This run uses the IHP SG13G2 PDK with a modified .lib file. The gates' delay, capacitance and power values were changed, so the results differ from those of the original IHP SG13G2. The other PDK files (.lef, .gds, wire RC) are unchanged.

==> src/rtl/edge_pulse_gen.sv <==
// Programmable pulse-train generator: on accepting a request it emits
// `count` pulses of H cycles high followed by L cycles low, with registered
// rise/fall strobes, a busy flag and a one-cycle done strobe on completion.
module edge_pulse_gen #(
   parameter int LEN_W = 8,
   parameter int CNT_W = 4
) (
   input  logic             clk,
   input  logic             rst,
   input  logic             start_valid,
   output logic             start_ready,
   input  logic [LEN_W-1:0] high_len,
   input  logic [LEN_W-1:0] low_len,
   input  logic [CNT_W-1:0] count,
   input  logic             abort,
   output logic             sig,
   output logic             rise,
   output logic             fall,
   output logic             busy,
   output logic             done
);

   typedef enum logic [1:0] {IDLE, HIGH, LOW} state_t;

   state_t             state;
   logic [LEN_W-1:0]   high_last;   // H-1 after zero-as-one clamp
   logic [LEN_W-1:0]   low_last;    // L-1 after zero-as-one clamp
   logic [LEN_W-1:0]   phase_cnt;   // cycles remaining in current phase, minus one
   logic [CNT_W-1:0]   pulse_cnt;   // pulses remaining, including the current one
   logic [LEN_W-1:0]   high_in_last;
   logic [LEN_W-1:0]   low_in_last;

   // Length 0 behaves as 1; storing len-1 lets the phase counter count down
   // to zero without ever needing an extra bit, so H=2^LEN_W-1 fits exactly.
   always_comb begin
      high_in_last = (high_len == '0) ? '0 : high_len - 1'b1;
      low_in_last  = (low_len  == '0) ? '0 : low_len  - 1'b1;
   end

   // Readiness and busy follow directly from the registered state.
   assign start_ready = (state == IDLE);
   assign busy        = (state != IDLE);

   // Main state machine with registered waveform and strobes.
   always_ff @(posedge clk or posedge rst) begin
      if (rst) begin
         state     <= IDLE;
         sig       <= 1'b0;
         rise      <= 1'b0;
         fall      <= 1'b0;
         done      <= 1'b0;
         high_last <= '0;
         low_last  <= '0;
         phase_cnt <= '0;
         pulse_cnt <= '0;
      end else begin
         rise <= 1'b0;
         fall <= 1'b0;
         done <= 1'b0;
         case (state)
            IDLE: begin
               // abort is deliberately ignored here
               if (start_valid) begin
                  if (count == '0) begin
                     done <= 1'b1;
                  end else begin
                     state     <= HIGH;
                     sig       <= 1'b1;
                     rise      <= 1'b1;
                     high_last <= high_in_last;
                     low_last  <= low_in_last;
                     phase_cnt <= high_in_last;
                     pulse_cnt <= count;
                  end
               end
            end
            HIGH: begin
               if (abort) begin
                  state <= IDLE;
                  sig   <= 1'b0;
                  fall  <= 1'b1;
               end else if (phase_cnt == '0) begin
                  state     <= LOW;
                  sig       <= 1'b0;
                  fall      <= 1'b1;
                  phase_cnt <= low_last;
               end else begin
                  phase_cnt <= phase_cnt - 1'b1;
               end
            end
            LOW: begin
               if (abort) begin
                  state <= IDLE;
               end else if (phase_cnt == '0) begin
                  if (pulse_cnt == {{(CNT_W-1){1'b0}}, 1'b1}) begin
                     state <= IDLE;
                     done  <= 1'b1;
                  end else begin
                     state     <= HIGH;
                     sig       <= 1'b1;
                     rise      <= 1'b1;
                     phase_cnt <= high_last;
                     pulse_cnt <= pulse_cnt - 1'b1;
                  end
               end else begin
                  phase_cnt <= phase_cnt - 1'b1;
               end
            end
            default: begin
               state <= IDLE;
               sig   <= 1'b0;
            end
         endcase
      end
   end

endmodule
==> config.mk <==
export PLATFORM = ihp-sg13g2
export DESIGN_NAME = edge_pulse_gen
export DESIGN_NICKNAME = d
export VERILOG_FILES = /design/src/rtl/edge_pulse_gen.sv
export SDC_FILE = /design/constraint.sdc
export NUM_CORES = 1
export LEC_CHECK = 0
export ABC_AREA = 1
export CORE_UTILIZATION = 60
export DETAILED_ROUTE_END_ITERATION = 8
export DONT_BUFFER_PORTS = 1
export LIB_FILES = /design/modified/sg13g2_stdcell_typ_1p20V_25C.lib
export PLACE_DENSITY = 0.76
export SLEW_MARGIN = 20
export SYNTH_ARGS = -nofsm -noshare
export SYNTH_HDL_FRONTEND = slang
export SYNTH_SLANG_ARGS = --single-unit
==> constraint.sdc <==
create_clock -name clk -period 2.9 [get_ports clk]
set_input_delay 0.145 -clock clk [delete_from_list [all_inputs] [get_ports clk]]
set_output_delay 0.145 -clock clk [all_outputs]
set_load 0.02 [all_outputs]
==> ihp-sg13g2_excerpts/config.mk <==
# Excerpt of ihp-sg13g2/config.mk
# A value set with ?= is a default, which the design's own settings replace.
export DONT_USE_CELLS += \
sg13g2_lgcp_1 \
sg13g2_sighold \
sg13g2_slgcp_1 \
sg13g2_dfrbp_2
export IO_PLACER_V ?= Metal2
export IO_PLACER_H ?= Metal3
export MIN_ROUTING_LAYER    ?= Metal2
export MAX_ROUTING_LAYER    ?= Metal5
==> ihp-sg13g2_excerpts/tech.lef <==
# Excerpt of ihp-sg13g2/lef/sg13g2_tech.lef
LAYER Metal1
  TYPE ROUTING ;
  DIRECTION HORIZONTAL ;
  PITCH 0.42 ;
  WIDTH 0.16 ;
END Metal1
LAYER Metal2
  TYPE ROUTING ;
  DIRECTION VERTICAL ;
  PITCH 0.48 ;
  WIDTH 0.20 ;
END Metal2
LAYER Metal3
  TYPE ROUTING ;
  DIRECTION HORIZONTAL ;
  PITCH 0.42 ;
  WIDTH 0.20 ;
END Metal3
LAYER Metal4
  TYPE ROUTING ;
  DIRECTION VERTICAL ;
  PITCH 0.48 ;
  WIDTH 0.20 ;
END Metal4
LAYER Metal5
  TYPE ROUTING ;
  DIRECTION HORIZONTAL ;
  PITCH 0.42 ;
  WIDTH 0.20 ;
END Metal5
# Excerpt of ihp-sg13g2/lef/sg13g2_stdcell.lef
SITE CoreSite
  CLASS CORE ;
  SIZE 0.48 BY 3.78 ;
END CoreSite
==> ihp-sg13g2_excerpts/setRC.tcl <==
# Excerpt of ihp-sg13g2/setRC.tcl
# Resistance in kohm and capacitance in pF, per um of wire. Final timing uses extracted values instead.
set_layer_rc -layer Metal2 -resistance 2.53519E-03 -capacitance 1.69121E-04
set_layer_rc -layer Metal3 -resistance 1.54329E-03 -capacitance 1.82832E-04
set_layer_rc -layer Metal4 -resistance 6.31424E-04 -capacitance 1.66454E-04
set_layer_rc -layer Metal5 -resistance 6.84051E-04 -capacitance 8.57431E-05
set_wire_rc -signal -resistance 2.07259E-03 -capacitance 1.73072E-04
set_wire_rc -clock -resistance 2.48603E-03 -capacitance 1.44812E-04
==> ihp-sg13g2_excerpts/modified/cells.lib <==
/* Modified .lib (not the original IHP SG13G2 values) */
/* An excerpt, not the whole library; the values are the modified ones that the flow read. Cells:
   for some kinds of gate, the type with the most instances after synthesis (run 1). It also covers
   part of the worst setup path after layout (run 1). Delay tables are given for some arcs of that
   path, cut to the rows and columns near its slews and loads. Further tables are examples, with
   their first few index points only. Other cells, attributes and tables are omitted. */
/* /design/modified/sg13g2_stdcell_typ_1p20V_25C.lib (modified) */
library (sg13g2_stdcell_typ_1p20V_25C) {
  delay_model : table_lookup;
  capacitive_load_unit (1,pf);
  leakage_power_unit : "1pW";
  time_unit : "1ns";
  voltage_unit : "1V";
  nom_voltage : 1.2;
  power_lut_template (POWER_7x7ds1) {
    variable_1 : input_transition_time;
    variable_2 : total_output_net_capacitance;
  }
  lu_table_template (TIMING_DELAY_7x7ds1) {
    variable_1 : input_net_transition;
    variable_2 : total_output_net_capacitance;
  }
  power_lut_template (passive_POWER_7x1ds1) {
    variable_1 : input_transition_time;
  }
  cell (sg13g2_a21oi_1) {
    area : 9.072;
    cell_leakage_power : 193.466;
    pin (Y) {
      direction : "output";
      function : "!((A1*A2)+B1)";
      timing () {
        related_pin : "A1";
        timing_sense : negative_unate;
        timing_type : combinational;
        cell_rise (TIMING_DELAY_7x7ds1) {
          index_1 ("0.0186, 0.0966");
          index_2 ("0.001, 0.0234, 0.039");
          values ( \
            "0.0417501, 0.159046, 0.239175", \
            "0.0646565, 0.187934, 0.268441" \
          );
        }
      }
    }
    pin (A1) {
      direction : "input";
      capacitance : 0.00220016;
    }
    pin (A2) {
      direction : "input";
      capacitance : 0.00222613;
    }
    pin (B1) {
      direction : "input";
      capacitance : 0.00210115;
    }
  }
  cell (sg13g2_and2_1) {
    area : 9.072;
    cell_leakage_power : 188.526;
    pin (X) {
      direction : "output";
      function : "(A*B)";
      timing () {
        related_pin : "A";
        timing_sense : positive_unate;
        timing_type : combinational;
        cell_rise (TIMING_DELAY_7x7ds1) {
          index_1 ("0.0186, 0.0966, 0.174");
          index_2 ("0.001, 0.0234");
          values ( \
            "0.053038, 0.108066", \
            "0.0787898, 0.134596", \
            "0.0956888, 0.152156" \
          );
        }
      }
    }
    pin (A) {
      direction : "input";
      capacitance : 0.0021866;
    }
    pin (B) {
      direction : "input";
      capacitance : 0.00218106;
    }
  }
  cell (sg13g2_buf_1) {
    area : 7.2576;
    cell_leakage_power : 289.031;
    pin (X) {
      direction : "output";
      function : "A";
      timing () {
        related_pin : "A";
        timing_sense : positive_unate;
        timing_type : combinational;
        cell_rise (TIMING_DELAY_7x7ds1) {
          index_1 ("0.0186, 0.0966, 0.174");
          index_2 ("0.0234, 0.039");
          values ( \
            "0.109549, 0.150946", \
            "0.141767, 0.183231", \
            "0.16224, 0.203626" \
          );
        }
      }
    }
    pin (A) {
      direction : "input";
      capacitance : 0.00185598;
    }
  }
  cell (sg13g2_dfrbpq_1) {
    area : 48.9888;
    cell_leakage_power : 1015.93;
    pin (Q) {
      direction : "output";
      function : "IQ";
      timing () {
        related_pin : "CLK";
        timing_sense : non_unate;
        timing_type : rising_edge;
        cell_fall (TIMING_DELAY_7x7ds1) {
          index_1 ("0.0186, 0.0966");
          index_2 ("0.001, 0.0234");
          values ( \
            "0.199028, 0.269762", \
            "0.247543, 0.31844" \
          );
        }
      }
    }
    pin (CLK) {
      direction : "input";
      capacitance : 0.00235423;
      internal_power () {
        rise_power (passive_POWER_7x1ds1) {
          index_1 ("0.0186, 0.0966");
          values ( \
            "0.0156865, 0.0151379" \
          );
        }
      }
    }
    pin (D) {
      direction : "input";
      capacitance : 0.00120668;
    }
    pin (RESET_B) {
      direction : "input";
      capacitance : 0.00432366;
    }
    ff (IQ,IQN) {
      clear : "RESET_B'";
      clocked_on : "CLK";
      next_state : "D";
    }
  }
  cell (sg13g2_inv_1) {
    area : 5.4432;
    cell_leakage_power : 172.629;
    pin (Y) {
      direction : "output";
      function : "!(A)";
      timing () {
        related_pin : "A";
        timing_sense : negative_unate;
        timing_type : combinational;
        cell_rise (TIMING_DELAY_7x7ds1) {
          index_1 ("0.0186, 0.0966");
          index_2 ("0.001, 0.0234, 0.039");
          values ( \
            "0.0158348, 0.0653706, 0.0986655", \
            "0.0306717, 0.0980818, 0.132703" \
          );
        }
      }
    }
    pin (A) {
      direction : "input";
      capacitance : 0.00200722;
    }
  }
  cell (sg13g2_nand2_1) {
    area : 7.2576;
    cell_leakage_power : 212.863;
    pin (Y) {
      direction : "output";
      function : "!(A*B)";
      timing () {
        related_pin : "A";
        timing_sense : negative_unate;
        timing_type : combinational;
        cell_fall (TIMING_DELAY_7x7ds1) {
          index_1 ("0.0966, 0.174, 0.3294");
          index_2 ("0.001, 0.0234");
          values ( \
            "0.0640468, 0.200375", \
            "0.079585, 0.24345", \
            "0.100834, 0.311158" \
          );
        }
      }
    }
    pin (A) {
      direction : "input";
      capacitance : 0.00230874;
    }
    pin (B) {
      direction : "input";
      capacitance : 0.0023825;
    }
  }
  cell (sg13g2_nor2_1) {
    area : 7.2576;
    cell_leakage_power : 232.186;
    pin (Y) {
      direction : "output";
      function : "!(A+B)";
      internal_power () {
        related_pin : "B";
        rise_power (POWER_7x7ds1) {
          index_1 ("0.0186, 0.0966, 0.174");
          index_2 ("0.001, 0.0234, 0.039");
          values ( \
            "0.00302731, 0.00359354, 0.00359694", \
            "0.00291426, 0.00325026, 0.0032984", \
            "0.00312309, 0.00322028, 0.00324609" \
          );
        }
      }
    }
    pin (A) {
      direction : "input";
      capacitance : 0.00319271;
    }
    pin (B) {
      direction : "input";
      capacitance : 0.00306501;
    }
  }
  cell (sg13g2_nor4_2) {
    area : 21.7728;
    pin (Y) {
      direction : "output";
      function : "!(A+B+C+D)";
      timing () {
        related_pin : "D";
        timing_sense : negative_unate;
        timing_type : combinational;
        cell_rise (TIMING_DELAY_7x7ds1) {
          index_1 ("0.0966, 0.174");
          index_2 ("0.001, 0.0468, 0.078");
          values ( \
            "0.0700951, 0.29608, 0.446274", \
            "0.0845721, 0.318197, 0.468246" \
          );
        }
      }
    }
    pin (A) {
      direction : "input";
      capacitance : 0.00604682;
    }
    pin (B) {
      direction : "input";
      capacitance : 0.00600302;
    }
    pin (C) {
      direction : "input";
      capacitance : 0.00595566;
    }
    pin (D) {
      direction : "input";
      capacitance : 0.00581067;
    }
  }
  cell (sg13g2_o21ai_1) {
    area : 9.072;
    cell_leakage_power : 172.23;
    pin (Y) {
      direction : "output";
      function : "!((A1+A2)*B1)";
      timing () {
        related_pin : "A2";
        timing_sense : negative_unate;
        timing_type : combinational;
        cell_rise (TIMING_DELAY_7x7ds1) {
          index_1 ("0.0966, 0.174, 0.3294");
          index_2 ("0.001, 0.0234");
          values ( \
            "0.0650441, 0.186474", \
            "0.0803211, 0.212228", \
            "0.102361, 0.260104" \
          );
        }
      }
      internal_power () {
        related_pin : "B1";
        rise_power (POWER_7x7ds1) {
          index_1 ("0.0186, 0.0966");
          index_2 ("0.001, 0.0234, 0.039");
          values ( \
            "0.00229577, 0.00299195, 0.00298162", \
            "0.00208786, 0.002672, 0.00272482" \
          );
        }
      }
    }
    pin (A1) {
      direction : "input";
      capacitance : 0.00256238;
    }
    pin (A2) {
      direction : "input";
      capacitance : 0.00253886;
    }
    pin (B1) {
      direction : "input";
      capacitance : 0.00243932;
    }
  }
  cell (sg13g2_xnor2_1) {
    area : 14.5152;
    cell_leakage_power : 286.307;
    pin (Y) {
      direction : "output";
      function : "!(A^B)";
      timing () {
        related_pin : "A";
        timing_sense : non_unate;
        timing_type : combinational;
        cell_rise (TIMING_DELAY_7x7ds1) {
          index_1 ("0.0186, 0.0966, 0.174");
          index_2 ("0.001, 0.0234");
          values ( \
            "0.0402531, 0.137947", \
            "0.060634, 0.161751", \
            "0.0732949, 0.182312" \
          );
        }
      }
    }
    pin (A) {
      direction : "input";
      capacitance : 0.00399147;
    }
    pin (B) {
      direction : "input";
      capacitance : 0.0036127;
    }
  }
}
(results with the modified .lib)
# Use of the excerpt's cells after synthesis (run 1)
[synth_cell_usage] cell_type="inv_1" n=56 total_area_um2=304.8
[synth_cell_usage] cell_type="o21ai_1" n=55 total_area_um2=499.0
[synth_cell_usage] cell_type="nor2_1" n=44 total_area_um2=319.3
[synth_cell_usage] cell_type="dfrbpq_1" n=34 total_area_um2=1665.6
[synth_cell_usage] cell_type="nand2_1" n=34 total_area_um2=246.8
[synth_cell_usage] cell_type="a21oi_1" n=14 total_area_um2=127.0
[synth_cell_usage] cell_type="xnor2_1" n=5 total_area_um2=72.6
[synth_cell_usage] cell_type="and2_1" n=4 total_area_um2=36.3
[synth_cell_usage] cell_type="buf_1" n=4 total_area_um2=29.0
[synth_cell_usage] cell_type="nor4_2" n=2 total_area_um2=43.5
[synth_cell_usage] cell_type="other types (12)" n=46 total_area_um2=466.3
[synth_cell_usage] cell_type="all cells" n=298 total_area_um2=3810.2

# Worst setup path after layout (run 1), arc by arc
# Loads are pin plus wire capacitance. Wire resistance can move a delay away from a plain table lookup.
[layout_path_start] path_kind="register to register" launch_clk_at_ns=0.1971
[layout_arcs] cell_type="dfrbpq_1" arc="CLK -> Q" edges="rise -> fall" input_wire_delay_ns=0.0000 input_transition_ns=0.0324 fanout=4 output_load_pF=0.0176 cell_delay_ns=0.2597 t_out_ns=0.4568
[layout_arcs] cell_type="nor2_2" arc="A -> Y" edges="fall -> rise" input_wire_delay_ns=0.0002 input_transition_ns=0.0796 fanout=4 output_load_pF=0.0134 cell_delay_ns=0.0790 t_out_ns=0.5361
[layout_arcs] cell_type="nand3_1" arc="A -> Y" edges="rise -> fall" input_wire_delay_ns=0.0001 input_transition_ns=0.0621 fanout=3 output_load_pF=0.0132 cell_delay_ns=0.1639 t_out_ns=0.7001
[layout_arcs] cell_type="nor4_2" arc="D -> Y" edges="fall -> rise" input_wire_delay_ns=0.0001 input_transition_ns=0.1589 fanout=5 output_load_pF=0.0166 cell_delay_ns=0.1607 t_out_ns=0.8609
[layout_arcs] cell_type="nand3_1" arc="A -> Y" edges="rise -> fall" input_wire_delay_ns=0.0001 input_transition_ns=0.1644 fanout=6 output_load_pF=0.0226 cell_delay_ns=0.2925 t_out_ns=1.1534
[layout_arcs] cell_type="o21ai_1" arc="A2 -> Y" edges="fall -> rise" input_wire_delay_ns=0.0001 input_transition_ns=0.2665 fanout=2 output_load_pF=0.0065 cell_delay_ns=0.1298 t_out_ns=1.2833
[layout_arcs] cell_type="buf_1" arc="A -> X" edges="rise -> rise" input_wire_delay_ns=0.0000 input_transition_ns=0.0981 fanout=8 output_load_pF=0.0254 cell_delay_ns=0.1474 t_out_ns=1.4308
[layout_arcs] cell_type="buf_1" arc="A -> X" edges="rise -> rise" input_wire_delay_ns=0.0001 input_transition_ns=0.1043 fanout=8 output_load_pF=0.0273 cell_delay_ns=0.1540 t_out_ns=1.5849
[layout_arcs] cell_type="nand2_1" arc="A -> Y" edges="rise -> fall" input_wire_delay_ns=0.0002 input_transition_ns=0.1117 fanout=1 output_load_pF=0.0037 cell_delay_ns=0.0840 t_out_ns=1.6691
[layout_arcs] cell_type="o21ai_1" arc="B1 -> Y" edges="fall -> rise" input_wire_delay_ns=0.0000 input_transition_ns=0.0593 fanout=1 output_load_pF=0.0014 cell_delay_ns=0.0298 t_out_ns=1.6988
[layout_capture] arrival_time_ns=1.6988 required_ns=2.9460 path_slack_ns=1.2472

(results with the modified .lib)
==> out/qor.txt, run 1 <==
Synthesis-stage register bit count: 34
Post-CTS Repair Setup Buffers: 0
Type of origin of the critical path: register
Data required time at the worst endpoint: 2.95 ns
Via count of the first global-routing pass: 1850
Detailed Route WL: 6460 microns
Fraction of power spent switching nets: 0.240
Count of final setup violators: 0
Min Clock Period, post-route: 1.65 ns
Fraction of post-synthesis cell area in the top cell type by area: 0.437
Overall Global Routing Usage: 0.0763
Setup Crit Path Kind: reg -> reg
Post-synthesis instance total: 298
Hold depth: 2
Die H: 115 microns
Pins over their fanout limit: 0
Synthesized area: 3810 sq um
Simple-gate portion of the synthesized area: 0.273
Die width: 115 microns
Pin count of the biggest net entering global routing: 9
Weighted congestion reported at the end of routability-driven placement: 0.527
Mean instance size in the synthesized netlist: 12.8 sq um
I/O pin cnt: 30
Avg WL per Cell: 20.2 microns
Total internal power: 1.73 mW
CP arrival: 1.70 ns
Reg-to-reg endpoint: phase_cnt[2]
Clock tree from TritonCTS: built
Routed vias/inst: 5.74
Metal3 WL: 2940 microns
Final #Nets: 340
Utilization after layout: 0.674
Via count of the routed design: 1836
Share of cells above drive strength 1: 0.0625
End point of the most critical hold path: high_last[0]
Max capacitance violation total: 0
Result of the run: finished clean
Cell leakage power: 318 nW
Xor and xnor fraction of the mapped netlist area: 0.0229
Setup crit start: phase_cnt[0]
Endpoint class of the critical path: register
Start point of the worst min-delay path: high_len[0]
Library cell occupying the most area in the post-synthesis netlist: sg13g2_dfrbpq_1
Initial Utilization: 0.636
Dominant combinational cell family by area after synthesis: simple AND/OR/NAND/NOR gates
Max-slew violations: 0
Most used standard cell by instance count after synthesis: sg13g2_inv_1
Drt drc: 0
DRT Pass-1 Iters: 4
Register-to-register setup slack: 1.25 ns
Buffers on Ports: 0
Launch instance of the worst register-to-register path: phase_cnt[0]
FILL cells: 321
Power density over the cells: 565 nW/um^2
Yosys Warn Count: 1
Total Negative Setup Slacks: 0 ns
Clock transition at path regs: 0.04 ns
Initial antenna violation count: 0
Portion of total power attributed to combinational logic: 0.268
Top flip-flop cell by instance count after synthesis: sg13g2_dfrbpq_1
Final hold viol count: 0
Measured slew at the worst slew-check pin: 0.276 ns
Crit-path max cell delay: 0.29 ns
Clock sink count: 34
Worst hold path class: in -> reg
Post-DRT Antenna Nets: 0
Standard cell with the maximum stage delay on the critical path: sg13g2_nand3_1
Sequential share of the synthesized area: 0.437
Sw power: 0.547 mW
Proportion of synthesized area in mux cells: 0
Clock latency of the later-clocked register in the worst-skew pair: 0.20 ns
Rel. slew slack: 0.890
Distinct cell type count of the synthesized netlist: 22
Register share of total power: 0.623
HPWL after DPL: 5120 microns
Number of inserted diodes: 0
Part of the total power dissipated in the clock network: 0.109
Area Growth Syn to Fin: 5.95%
Cell types occupying the most area after synthesis: sg13g2_dfrbpq_1, sg13g2_o21ai_1, sg13g2_nor2_1
Max Clock Skew: 0.00586 ns
Total Die Area: 13200 sq um
WL Metal2: 3340 microns
Number of levels in the clock H-tree: 3
CORE AREA: 5990 sq um
Setup repair after global routing missed its margin: false
Final Cycle Share: 0.570
Cell depth of the worst flop-to-flop path: 9
Rows: 20
Highest fanout seen on the critical path: 8
Total overflow reported by the global router: 0
Highest attainable clock frequency: 0.605 GHz
Metal4 wirelength from detailed routing: 178 microns
CTS Buffer Depth: 2
Worst vdd ir: 0.00348 V
Cells along the critical path: nor2_2 > nand3_1 > nor4_2 > nand3_1 > o21ai_1 > buf_1 > buf_1 > nand2_1 > o21ai_1
CTS root buffer: sg13g2_buf_4
Nets in the synthesized netlist: 322
Commonest cells in the synthesized netlist: sg13g2_inv_1, sg13g2_o21ai_1, sg13g2_nor2_1, sg13g2_dfrbpq_1, sg13g2_nand2_1
Compound-cell area share of the yosys netlist: 0.171
Number of well-tap cells placed: 0
Count of routing violations after the opening detailed-route iteration: 90
Wire length of the first global-routing pass: 10800 microns
CTS buffer count: 9
[per-layer routing]
layer | share of wire | global-route usage
Metal2 | 0.52 | 0.197
Metal3 | 0.46 | 0.118
Metal4 | 0.028 | 0
Metal5 | 0 | 0
[cell families (layout without fill, tap and decap cells)]
kind of cell | Yosys count | count (layout)
AOI/OAI and AO/OA | 71 | 71
xor gates and xnor gates | 6 | 6
buffers and inverters | 62 | 84
DFF | 34 | 34
and+or+nand+nor | 125 | 125
[layout make-up]
type,count,area (sq um),area share
clock buffer,15,185,0.0458
timing repair buffer,13,103,0.0256
sequential,34,1670,0.413
multi-input combinational,202,1780,0.440
inverter,56,305,0.0755
[critical path, delay by kind of cell (launching register included)]
family / cells / cell delay (ns)
buffers and inverters: 2 / 0.30
flip-flops: 1 / 0.26
AO/OA/AOI/OAI: 2 / 0.16
AND/OR/NAND/NOR: 5 / 0.77
[timing repair]
action	CTS	global route
endpoints found under the hold margin	0	1
hold buffers	0	1
gates resized for setup	0	0
[cell usage in the layout (no fill, tap or decap), drive strengths merged]
master,n
nand2,34
nor3,18
a21o,2
nor2,46
nand2b,5
nand3,7
nor2b,5
and2,4
xnor2,5
nor4,4
xor2,1
o21ai,55
dfrbpq,34
nand3b,2
a21oi,14
buf,27
inv,56
dlygate4sd3,1
[power groups by stage]
stage          Clock, mW  Combinational (mW)  Sequential [mW]
6_report           0.248               0.612             1.42
5_1_grt            0.275               0.709             1.44
4_1_cts            0.255               0.609             1.42
3_5_place_dp           0               0.604             1.43
3_3_place_gp           0               0.588             1.43
2_1_floorplan          0               0.497             1.40
[flip-flops by register name, indices dropped and copies added, names as in the netlist]
signal,cells
rise,1
done,1
fall,1
sig,1
phase_cnt,8
low_last,8
high_last,8
pulse_cnt,4
state,2
[metrics by stage]
step	instance area, sq um	setup slack (ns)	hold WS (ns)	cells	power [mW]
floorplan	3810	1.62	0.223	298	1.90
global placement	3840	1.37	0.229	304	2.02
detailed placement	3840	1.29	0.230	304	2.04
CTS	4020	1.27	0.00860	319	2.29
global route	4040	1.05	0.0411	320	2.42
finish	4040	1.25	0.0619	320	2.28
[worst max path at each step]
stage,to,slack (ns),depth (start not counted)
after global placement,phase_cnt[0],1.37,9
after floorplan,phase_cnt[0],1.62,9
after CTS,phase_cnt[2],1.27,9
final,phase_cnt[2],1.25,9
after global routing,phase_cnt[1],1.05,9
after detailed placement,phase_cnt[2],1.29,9
(Power assumes the default switching activity.)
==> run 2: changes to the inputs <==
--- a/config.mk
+++ b/config.mk
@@ -5,8 +5,8 @@
 export SDC_FILE = /design/constraint.sdc
 export NUM_CORES = 1
 export LEC_CHECK = 0
-export ABC_AREA = 1
-export CORE_UTILIZATION = 60
+export ABC_AREA = 0
+export CORE_UTILIZATION = 57
 export DETAILED_ROUTE_END_ITERATION = 8
 export DONT_BUFFER_PORTS = 1
 export LIB_FILES = /design/modified/sg13g2_stdcell_typ_1p20V_25C.lib
==> constraint.sdc (replaced) <==
create_clock -name clk -period 1.5 [get_ports clk]
set_input_delay 0.075 -clock clk [delete_from_list [all_inputs] [get_ports clk]]
set_output_delay 0.075 -clock clk [all_outputs]
set_load 0.02 [all_outputs]
(results with the modified .lib)
==> run 2 against run 1 <==
Clock power up 92%. Clock skew up 0.00072 ns. Synthesized cell count down 7.4%. Sequential share of layout area down 3.6 points. Register-to-register slack worse by 1.1 ns. Largest cell class unchanged. Largest power group unchanged.
==> out/qor.txt, run 2 <==
Initial Utilization: 0.607 (-0.0294)
Endpoint class of the critical path: register
Result of the run: finished clean
Rows: 21 (+5.0%)
Data required time at the worst endpoint: 1.55 ns (-1.40 ns)
Highest attainable clock frequency: 0.758 GHz (+25%)
CORE AREA: 6630 sq um (+11%)
Clock tree from TritonCTS: built
Fraction of post-synthesis cell area in the top cell type by area: 0.414 (-0.0232)
Register share of total power: 0.664 (+0.041)
Portion of total power attributed to combinational logic: 0.214 (-0.054)
Number of well-tap cells placed: 0 (unchanged)
DRT Pass-1 Iters: 4 (unchanged)
Type of origin of the critical path: register
Setup repair after global routing missed its margin: false
Most used standard cell by instance count after synthesis: sg13g2_o21ai_1
Drt drc: 0 (unchanged)
FILL cells: 346 (+7.8%)
Die width: 119 microns (+3.8%)
Count of final setup violators: 0 (unchanged)
Pins over their fanout limit: 0 (unchanged)
Pin count of the biggest net entering global routing: 9 (unchanged)
Weighted congestion reported at the end of routability-driven placement: 0.478 (-9.3%)
Max Clock Skew: 0.00658 ns (+0.000720 ns)
Final #Nets: 333 (-2.1%)
Most common cell after layout, fill and taps aside: sg13g2_o21ai_1
Rel. slew slack: 0.904 (+0.0146)
Buffers on Ports: 0 (unchanged)
Worst vdd ir: 0.00963 V (+180%)
Final Cycle Share: 0.879 (+0.309)
Part of the total power dissipated in the clock network: 0.123 (+0.014)
Routed vias/inst: 6.53 (+14%)
Highest layer used for signal routing: Metal4
Number of levels in the clock H-tree: 3 (unchanged)
Worst hold path class: in -> reg
Max-slew violations: 0 (unchanged)
Total overflow reported by the global router: 0 (unchanged)
Registers with the most flip-flops: high_last: 8 flops, low_last: 8 flops, phase_cnt: 8 flops
Clock latency of the later-clocked register in the worst-skew pair: 0.20 ns (about the same)
Post-synthesis instance total: 276 (-7.4%)
Power density over the cells: 877 nW/um^2 (+55%)
Metal3 WL: 3330 microns (+13%)
Sw power: 0.825 mW (+51%)
Count of routing violations after the opening detailed-route iteration: 97 (+7.8%)
Crit path setup slack, layout: 0.181 ns (-1.07 ns)
Total internal power: 3.06 mW (+76%)
Commonest cells in the synthesized netlist: sg13g2_o21ai_1, sg13g2_dfrbpq_1, sg13g2_nand2_1, sg13g2_a21oi_1
Area Growth Syn to Fin: 9.92%
Distinct cell type count of the synthesized netlist: 31 (+41%)
Synthesized area: 4020 sq um (+5.6%)
Sequential share of the synthesized area: 0.414 (-0.0232)
Die H: 119 microns (+3.8%)
Share of cells above drive strength 1: 0.0703 (+0.00779)
Highest fanout seen on the critical path: 8 (unchanged)
Synthesis-stage register bit count: 34 (unchanged)
CTS Buffer Depth: 2 (unchanged)
Nets in the synthesized netlist: 300 (-6.8%)
Cell types occupying the most area after synthesis: sg13g2_dfrbpq_1, sg13g2_o21ai_1, sg13g2_nand2_1
Yosys Warn Count: 1 (unchanged)
Total Negative Setup Slacks: 0 ns (unchanged)
Number of inserted diodes: 0 (unchanged)
Post-DRT Antenna Nets: 0 (unchanged)
Setup slack at placement: 0.184 ns (-1.11 ns)
CTS buffer count: 9 (unchanged)
Initial antenna violation count: 0 (unchanged)
Wire length of the first global-routing pass: 12400 microns (+15%)
Setup Crit Path Kind: reg -> reg
Pwr Total: 3.88 mW (+70%)
CTS root buffer: sg13g2_buf_4
HPWL after DPL: 5550 microns (+8.5%)
Max capacitance violation total: 0 (unchanged)
Fraction of power spent switching nets: 0.213 (-0.0271)
Final hold viol count: 0 (unchanged)
Mean instance size in the synthesized netlist: 14.6 sq um (+14%)
Min Clock Period, post-route: 1.32 ns (-0.334 ns)
Via count of the first global-routing pass: 2087 (+13%)
WL Metal2: 3890 microns (+16%)
Via count of the routed design: 2044 (+11%)
Metal4 wirelength from detailed routing: 274 microns (+54%)
Clock sink count: 34 (unchanged)
Total Die Area: 14200 sq um (+7.7%)
Most frequent cells in the layout: sg13g2_o21ai_1, sg13g2_dfrbpq_1, sg13g2_nand2_1, sg13g2_buf_1, sg13g2_a21oi_1
Measured slew at the worst slew-check pin: 0.240 ns (-0.0366 ns)
Detailed Route WL: 7500 microns (+16%)
I/O pin cnt: 30 (unchanged)
Clock transition at path regs: 0.04 ns (about the same)
Top flip-flop cell by instance count after synthesis: sg13g2_dfrbpq_1
Cell leakage power: 368 nW (+16%)
Overall Global Routing Usage: 0.0777 (+0.00145)
Avg WL per Cell: 23.9 microns (+19%)
CP arrival: 1.37 ns (-0.33 ns)
Library cell occupying the most area in the post-synthesis netlist: sg13g2_dfrbpq_1
## run 2: cell types whose count changed in the layout (fill, tap and decap cells not counted), moves of 5 or more
cell	delta
sg13g2_a22oi_1	+8
sg13g2_nor2b_1	+6
sg13g2_buf_1	+10
sg13g2_or4_1	+5
sg13g2_a21o_1	+8
sg13g2_dlygate4sd3_1	+12
sg13g2_nor2_1	-34
sg13g2_o21ai_1	-14
sg13g2_inv_1	-43
sg13g2_or2_1	+11
## run 2: layout make-up
type                            count  area, sq um  area share
Inverter                           14         78.0      0.0176
Timing Repair Buffer               36          381      0.0861
Sequential cell                    34         1670       0.377
Multi-Input combinational cell    214         2110       0.478
Clock buffer                       15          185      0.0418
## run 2: logic make-up after synthesis
| family | share of synthesized area |
|---|---|
| compound gates | 0.196 |
| flops | 0.414 |
| buf+inv | 0.0636 |
| simple gates | 0.284 |
| xor+xnor | 0.0289 |
| mux | 0.0135 |
## run 2: what timing repair did
action	CTS	global route
gates resized for setup	0	1
hold endpoints to repair	12	1
setup buffers	0	0
setup endpoints to repair	0	3
hold buffers	12	1
## run 2: worst max-delay path, stage by stage, from the launching register on
cell and delay (ns):
sg13g2_dfrbpq_1 0.27, sg13g2_or2_1 0.16, sg13g2_inv_2 0.06, sg13g2_nand3_1 0.18, sg13g2_buf_1 0.15, sg13g2_buf_1 0.11, sg13g2_buf_1 0.13, sg13g2_nand2_1 0.08
sg13g2_o21ai_1 0.04
## run 2: power groups by stage
stage,combinational (mW),clock [mW],sequential [mW]
after global placement,0.778,0,2.59
final,0.829,0.476,2.58
after global routing,0.933,0.536,2.61
after CTS,0.814,0.488,2.57
after floorplan,0.688,0,2.51
after detailed placement,0.788,0,2.59
## run 2: path summary, 6_finish.rpt
| path | startpoint | endpoint | slack [ns] | depth (start not counted) |
|---|---|---|---|---|
| min in group asynchronous | rst | pulse_cnt[1] | 0.13 | 1 |
| min | low_len[6] | low_last[6] | 0.009 | 3 |
| max in group asynchronous | rst | phase_cnt[1] | 0.95 | 3 |
| min reg2reg | high_last[6] | high_last[6] | 0.33 | 2 |
| max | state[1] | low_last[6] | 0.18 | 8 |
| max reg2reg | state[1] | low_last[6] | 0.18 | 8 |
## run 2: per-stage QoR
step                hold slack, ns  cells  instance area (sq um)  utilization
detailed placement           0.142    285                   4020        0.606
floorplan                    0.154    276                   4020            -
global route              0.000720    313                   4420        0.667
global placement             0.141    285                   4020        0.606
CTS                        0.00479    312                   4400        0.663
finish                     0.00893    313                   4420        0.667
## run 2: layer usage
layer	track usage	up-vias
Metal3	0.121	60
Metal1	-	1067
Metal5	0	-
Metal4	0	0
Metal2	0.199	917
